==> config.mk <==
export PLATFORM = ihp-sg13g2
export DESIGN_NAME = spi_ll_arbiter
export DESIGN_NICKNAME = d
export VERILOG_FILES = /design/src/rtl/spi_ll_arbiter.sv
export SDC_FILE = /design/constraint.sdc
export NUM_CORES = 1
export LEC_CHECK = 0
export ABC_AREA = 1
export BUFFER_PORTS_ARGS = -buffer_cell sg13g2_buf_4
export CAP_MARGIN = 15
export CORE_UTILIZATION = 51
export CTS_CLUSTER_SIZE = 4
export DETAILED_ROUTE_END_ITERATION = 8
export PLACE_DENSITY = 0.78
export SYNTH_ARGS = -nofsm -noshare
export SYNTH_HDL_FRONTEND = slang
export SYNTH_SLANG_ARGS = --single-unit
==> constraint.sdc <==
create_clock -name i_clk -period 2.5 [get_ports i_clk]
set_input_delay 0.5 -clock i_clk [delete_from_list [all_inputs] [get_ports i_clk]]
set_output_delay 0.5 -clock i_clk [all_outputs]
set_load 0.05 [all_outputs]
==> src/rtl/spi_ll_arbiter.sv <==
// Arbitrates the shared byte-level SPI engine among CMD, TX and RX requesters.
// Whole transactions are granted; a watchdog reclaims the engine from a stalled owner.
module spi_ll_arbiter #(
    parameter int TW = 16
) (
    input  logic       i_clk,
    input  logic       i_reset,
    input  logic       i_cmd_req,
    input  logic       i_tx_req,
    input  logic       i_rx_req,
    input  logic       i_cmd_stb,
    input  logic       i_tx_stb,
    input  logic       i_rx_stb,
    input  logic [7:0] i_cmd_byte,
    input  logic [7:0] i_tx_byte,
    input  logic [7:0] i_rx_byte,
    output logic       o_cmd_busy,
    output logic       o_tx_busy,
    output logic       o_rx_busy,
    output logic       o_cmd_stb,
    output logic       o_tx_stb,
    output logic       o_rx_stb,
    output logic [7:0] o_rx_byte_all,
    output logic       o_ll_stb,
    output logic [7:0] o_ll_byte,
    input  logic       i_ll_busy,
    input  logic       i_ll_stb,
    input  logic [7:0] i_ll_byte,
    output logic [2:0] o_grant,
    output logic       o_ll_active,
    output logic       o_timeout
);
    typedef enum logic [1:0] {IDLE, OWNED, DRAIN} state_t;

    state_t        state_reg, state_next;
    logic [2:0]    grant_reg, grant_next;
    logic [2:0]    mask_reg, mask_next;
    logic [TW-1:0] wd_reg, wd_next, wd_inc;
    logic          timeout_reg, timeout_next;

    logic [2:0] req_vec, stb_vec, eligible, pick;
    logic [2:0] busy_vec, rstb_vec;
    logic [7:0] byte_vec [3];
    logic [7:0] sel_byte [3];
    logic       owned, owner_req, owner_stb, ll_stb, accept, activity;

    assign req_vec     = {i_rx_req, i_tx_req, i_cmd_req};
    assign stb_vec     = {i_rx_stb, i_tx_stb, i_cmd_stb};
    assign byte_vec[0] = i_cmd_byte;
    assign byte_vec[1] = i_tx_byte;
    assign byte_vec[2] = i_rx_byte;

    assign owned     = (state_reg == OWNED);
    assign owner_req = |(grant_reg & req_vec);
    assign owner_stb = |(grant_reg & stb_vec);
    assign ll_stb    = owned && owner_stb && owner_req;
    assign accept    = ll_stb && !i_ll_busy;
    assign activity  = accept || (owned && i_ll_stb);

    // Per-requester byte select, busy and return-strobe routing, all off the registered grant
    genvar gi;
    generate
        for (gi = 0; gi < 3; gi++) begin : g_req
            assign sel_byte[gi] = byte_vec[gi] & {8{grant_reg[gi]}};
            assign busy_vec[gi] = !(owned && grant_reg[gi]) || i_ll_busy;
            assign rstb_vec[gi] = i_ll_stb && grant_reg[gi];
        end
    endgenerate

    // Requesters that timed out stay masked until they drop req
    assign eligible = req_vec & ~mask_reg;
    assign pick     = eligible[0] ? 3'b001 :
                      eligible[1] ? 3'b010 :
                      eligible[2] ? 3'b100 : 3'b000;
    assign wd_inc   = (wd_reg == {TW{1'b1}}) ? wd_reg : wd_reg + TW'(1);

    always_comb begin
        state_next   = state_reg;
        grant_next   = grant_reg;
        wd_next      = wd_reg;
        timeout_next = 1'b0;
        mask_next    = mask_reg & req_vec;
        case (state_reg)
            IDLE: begin
                if (|eligible) begin
                    grant_next = pick;
                    wd_next    = '0;
                    state_next = OWNED;
                end
            end
            OWNED: begin
                if (!owner_req) begin
                    state_next = DRAIN;
                end else if (activity) begin
                    wd_next = '0;
                end else begin
                    wd_next = wd_inc;
                    if (wd_inc == {TW{1'b1}}) begin
                        timeout_next = 1'b1;
                        mask_next    = mask_next | grant_reg;
                        state_next   = DRAIN;
                    end
                end
            end
            DRAIN: begin
                if (!i_ll_busy && !i_ll_stb) begin
                    grant_next = '0;
                    state_next = IDLE;
                end
            end
            default: begin
                grant_next = '0;
                state_next = IDLE;
            end
        endcase
    end

    always_ff @(posedge i_clk) begin
        if (i_reset) begin
            state_reg   <= IDLE;
            grant_reg   <= '0;
            mask_reg    <= '0;
            wd_reg      <= '0;
            timeout_reg <= 1'b0;
        end else begin
            state_reg   <= state_next;
            grant_reg   <= grant_next;
            mask_reg    <= mask_next;
            wd_reg      <= wd_next;
            timeout_reg <= timeout_next;
        end
    end

    assign o_ll_stb      = ll_stb;
    assign o_ll_byte     = sel_byte[0] | sel_byte[1] | sel_byte[2];
    assign o_cmd_busy    = busy_vec[0];
    assign o_tx_busy     = busy_vec[1];
    assign o_rx_busy     = busy_vec[2];
    assign o_cmd_stb     = rstb_vec[0];
    assign o_tx_stb      = rstb_vec[1];
    assign o_rx_stb      = rstb_vec[2];
    assign o_rx_byte_all = i_ll_byte;
    assign o_grant       = grant_reg;
    assign o_ll_active   = (state_reg != IDLE);
    assign o_timeout     = timeout_reg;
endmodule

; Word-level counts from Yosys, hierarchy flattened
; Index checks and enable logic that the tools add are counted.
[classes]
bitwise_logic = 13
mux = 22
reduce_logical = 30
n_addsub = 1
n_eq_ne = 9
[op_table]
columns = cell, n
row1 = 2-to-1 mux 16 bit, 4
row2 = "== test 16 bit, second input constant", 2
row3 = case mux 16 bit (2 select lines), 1
row4 = 2-to-1 mux 3 bit, 9
row5 = bitwise AND 8 bit, 3
row6 = "adder 16 x 1 -> 16 bit, second input constant", 1
row7 = bitwise OR 8 bit, 2
row8 = bitwise AND 3 bit, 4
row9 = logical AND 1 bit, 11
row10 = 2-to-1 mux 2 bit, 5
row11 = case mux 3 bit (3 select lines), 1
row12 = OR reduction 3 bit, 3
row13 = case mux 2 bit (3 select lines), 1
row14 = AND reduction 3 bit, 2
row15 = logical NOT 1 bit, 5
row16 = logical OR 1 bit, 4
row17 = "inequality test 2 bit, second input constant", 2
row18 = AND reduction 4 bit, 1
row19 = nonzero test 2 bit, 2
row20 = OR reduction 4 bit, 1
row21 = "inequality test 3 x 2 -> 1 bit, second input constant", 1
row22 = "inequality test 3 bit, second input constant", 1
row23 = NOT 3 bit, 1
row24 = bitwise OR 3 bit, 1
row25 = 6 further kinds, 7
[word_totals]
regBits = 25
output_inout_bits = 28
word_cells = 80
inputBits = 42

; Longest topological paths before layout
[logic_depth]
word_depth = 9
depth_mapped = 17
depth_no_buf = 17

; Worst setup path before layout
; No wires, ideal clock.
[synth_path]
kind = input to register
start = in i_rx_req
end = reg wd_reg[3]
arrival_ns = 1.746
cell_stages = 13
slack_ns = 0.628
required_time_ns = 2.374
setup_time_ns = 0.126
n_path_buf = 1
cell_sequence = nand2_1 -> inv_1 -> a221oi_1 -> nor2_1 -> inv_1 -> nor2b_1 -> a22oi_1 -> inv_1 -> nor2_1 -> inv_1 -> buf_1 -> a21o_1 -> a21oi_1
[synth_via]
elab_chain_len = 8
word_cells_on_any_way = 13
classes_between = eq/ne (2) / mux (3) / bitwise (2) / reduce/logical (6)
[synth_rtl]
columns = element, line_no
row1 = "start, declared", 10  ; input logic i_rx_req,
row2 = bitwise AND 3 bit, 54  ; assign owner_req = |(grant_reg & req_vec);
row3 = OR reduction 3 bit, 54
row4 = logical AND 1 bit, 56  ; assign ll_stb = owned && owner_stb && owner_req;
row5 = net o_ll_stb, 24  ; output logic o_ll_stb,
row6 = logical AND 1 bit, 57  ; assign accept = ll_stb && !i_ll_busy;
row7 = logical OR 1 bit, 58  ; assign activity = accept || (owned && i_ll_stb);
row8 = 2-to-1 mux 16 bit, 94  ; end else if (activity) begin
row9 = 2-to-1 mux 16 bit, 92  ; if (!owner_req) begin
row10 = case mux 16 bit (2 select lines), 83  ; case (state_reg)
row11 = "end signal, assigned", 129  ; wd_reg <= wd_next;
row12 = "end, declared", 38  ; logic [TW-1:0] wd_reg, wd_next, wd_inc;
; The timed path passes the listed nets, and every way through them passes these cells. The select of a mux whose other input is x is not followed.
; A chain may end at the register's enable or synchronous reset.

; Worst setup path in the final report
[layout_path]
start = reg wd_reg[0]
end = reg mask_reg[1]
[layout_via]
elab_chain_len = 7
word_cells_on_any_way = 8
classes_between = add/sub (1) / eq/ne (2) / mux (5)
[layout_rtl]
columns = element, line_no
row1 = adder 16 x 1 -> 16 bit or == test 16 bit (tied branches), 75  ; assign wd_inc = (wd_reg == {TW{1'b1}}) ? wd_reg : wd_reg + TW'(1);
row2 = 2-to-1 mux 16 bit (*), 75
row3 = == test 16 bit (*), 98  ; if (wd_inc == {TW{1'b1}}) begin
row4 = 2-to-1 mux 3 bit (*), 98
row5 = 2-to-1 mux 3 bit (*), 94
row6 = 2-to-1 mux 3 bit (*), 92
row7 = 2-to-1 mux 3 bit (*), 83
row8 = "end signal, assigned", 128  ; mask_reg <= mask_next;
row9 = "end, declared", 37  ; logic [2:0] mask_reg, mask_next;
; Every way passes the cells marked *; elsewhere a longest branch is shown, timed or not.

==> impl_metrics.ini <==
[status]
status = completed

[logic_synthesis]
synth_ff_type = dfrbpq_1
synth_comb_area_leader = simple AND/OR/NAND/NOR gates
ys_seq_elements = 25
synth.area.mux_share_pct = 0
seq_area_frac_synth_pct = 39.18
ys_top_cells_by_area = dfrbpq_1, nand2_1, a21oi_1
synthSimpleGateAreaFrac_pct = 31.81
postSynthCellCount = 248
synth_xor_area_share_pct = 4.643
synth.distinct_cells = 22
synth_top_area_share_pct = 39.18
yosys_warnings = 1
syn_avg_cell_area_um2 = 12.61
synth_area_um2 = 3126
yosysTopAreaCell = dfrbpq_1
synth_compound_area_share_pct = 15.43

[worst_setup_path]
regToRegEndpoint = mask_reg[1]$_SDFF_PP0_
r2r_start = wd_reg[0]$_SDFFE_PP0P_
cp-end-kind = register
worstRegToRegCells = 15
r2r_setup_slack_ns = 0.25
critPathKind = reg2reg
cp.required_ns = 2.57
worstPathArrival_ns = 2.32
cp-start-kind = register
worst-path-max-fanout = 8

[global_routing]
grt_pass1_wl_mm = 10.73
grt_antenna_before_repair = 0
grt_max_degree = 9
overflow = 0
first_global_vias = 1759
grtUsageTotal_pct = 7.537

[worst_hold_path]
hold_class = reg2reg
min_to = mask_reg[2]$_SDFF_PP0_
hp-start = mask_reg[2]$_SDFF_PP0_
min_path_cells = 2

[drt]
drc = 0
drt_wl_total_mm = 6.654
firstDrtPassIters = 4
dr_total_vias = 1708
drtAntennaViolNets = 0
viasPerCell = 5.176
wl_per_cell_um = 20.16
drt-initial-drc-count = 49

[cts]
cts_buffers = 5
root_buffer = buf_4
cts_tree = built
clock_sinks = 25
cts.htree.levels = 2
cts.path.max_buffers = 2
insertion_delay_ns = 0.19
clkTransAtPathRegs_ns = 0.05
post_cts_resized = 0

[finish]
final_common_cell = nand2_1
largest_register_ffs = 16
multiInputGateArea_um2 = 1622
fillers = 310
diodes = 0
syn_to_final_growth_pct = 32.10
drive_gt1_share_pct = 20.00
final-seq-area_um2 = 1225
fin_nets = 371
stdcell_area_um2 = 4130
final_cell_mix = nand2_1, buf_4, inv_1

[job]
cap_viol_max_count = 0

[power]
ir_worst_vdd_v = 0.004041
power_leakage_nw = 129.1
p_per_area_nw_per_um2 = 222.4

[sta]
slew_headroom_pct = 90.76
slew_violations = 0
timing.final.ws_setup_ns = 0.2505
post-route-min-period_ns = 2.250
max_freq_ghz = 0.4445
setup_violations = 0
skew_ns = 0.006709
drv_fanout = 0
worst_pin_slew_ns = 0.2317
hold_viol = 0
finalCritPeriodShare_pct = 89.98
setup_tns_ns = 0
rsz0062_at_grt = no

[placement]
pre_cts_slack_ns = 0.1556
port_buffers = 53
post-dp-hpwl_mm = 5.634
placed_area_um2 = 4026
place_congestion = 0.4955

[die]
die_w_um = 113.3
die_h_um = 113.3
initial_core_util_pct = 53.18
num_tap_cells = 0
core_area_um2 = 5879
die-area_um2 = 12840
io_pins = 70
num_rows = 20
==> logic make-up (layout without fill, tap and decap cells) <==
family,Yosys count,count (layout)
AND/OR/NAND/NOR,122,122
buffers and inverters,43,101
flip-flops,25,25
AO/OA/AOI/OAI,47,47
XOR/XNOR,10,10
other,1,25
==> final cells by class <==
type	count	area share, %
multi-input combinational	179	39.28
sequential	25	29.66
timing repair buffer	67	21.09
tie	25	4.394
inverter	26	3.427
clock buffer	5	1.757
clock inverter	3	0.3954
==> how the worst max path moves through the flow <==
stage / from / endpoint / slack (ns) / depth (start not counted)
CTS: wd_reg[0]$_SDFFE_PP0P_ / mask_reg[1]$_SDFF_PP0_ / 0.13 / 15
global route: wd_reg[0]$_SDFFE_PP0P_ / mask_reg[1]$_SDFF_PP0_ / 0.02 / 15
detailed placement: wd_reg[0]$_SDFFE_PP0P_ / mask_reg[0]$_SDFF_PP0_ / 0.16 / 15
global placement: wd_reg[0]$_SDFFE_PP0P_ / mask_reg[2]$_SDFF_PP0_ / 0.32 / 15
floorplan: i_rx_req / wd_reg[3]$_SDFFE_PP0P_ / 0.63 / 13
finish: wd_reg[0]$_SDFFE_PP0P_ / mask_reg[1]$_SDFF_PP0_ / 0.25 / 15
==> through the flow <==
stage / power, W / instances / hold WS [ns] / utilization [%]
floorplan: 0.0006869 / 272 / 0.2752 / -
global placement: 0.0007608 / 320 / 0.2869 / 68.49
detailed placement: 0.0007613 / 320 / 0.2900 / 68.49
CTS: 0.0009241 / 328 / 0.3055 / 70.00
global route: 0.0009526 / 330 / 0.3299 / 70.25
finish: 0.0009186 / 330 / 0.3073 / 70.25
==> synth_stat cells (all sizes together) (4+ instances only) <==
library cell,number
buf,17
xnor2,10
nor3,5
nand2,73
nand3,17
inv,26
a22oi,4
a21o,12
nor2,18
o21ai,10
a21oi,20
dfrbpq,25
==> per-layer routing <==
| layer | vias to the layer above | GRT usage, % | wire [µm] | part of all wire (%) |
|---|---|---|---|---|
| Metal1 | 945 | - | - | - |
| Metal2 | 737 | 19.91 | 3865 | 58 |
| Metal3 | 24 | 11.26 | 2646 | 40 |
| Metal4 | 2 | 0.03785 | 135 | 2.0 |
| Metal5 | - | 0 | 7 | 0.11 |
==> critical path, stage by stage (launching register included) <==
cell and delay (ns):
dfrbpq_1 0.24, nand2_2 0.09, nor3_2 0.13, nand4_1 0.24, nor3_2 0.19, nand4_1 0.25, nor3_2 0.13, nand3_1 0.17
buf_1 0.17, o21ai_1 0.07, nand2_1 0.08, nor2_2 0.08, nand2_2 0.06, nor3_2 0.12, nand2_1 0.07, nand2_1 0.03
==> where the power goes <==
part / total, W / switching (W) / internal (W)
sequential: 0.000560 / 0.00000825 / 0.000552
combinational: 0.000194 / 0.000120 / 0.0000742
clock: 0.000164 / 0.0000867 / 0.0000776
total: 0.000919 / 0.000215 / 0.000704
==> what timing repair did <==
action | CTS | global route
endpoints found under the hold margin | 0 | 0
endpoints found under the setup margin | 0 | 6
hold buffers | 0 | 0
setup buffers | 0 | 2
(Power assumes the default switching activity.)
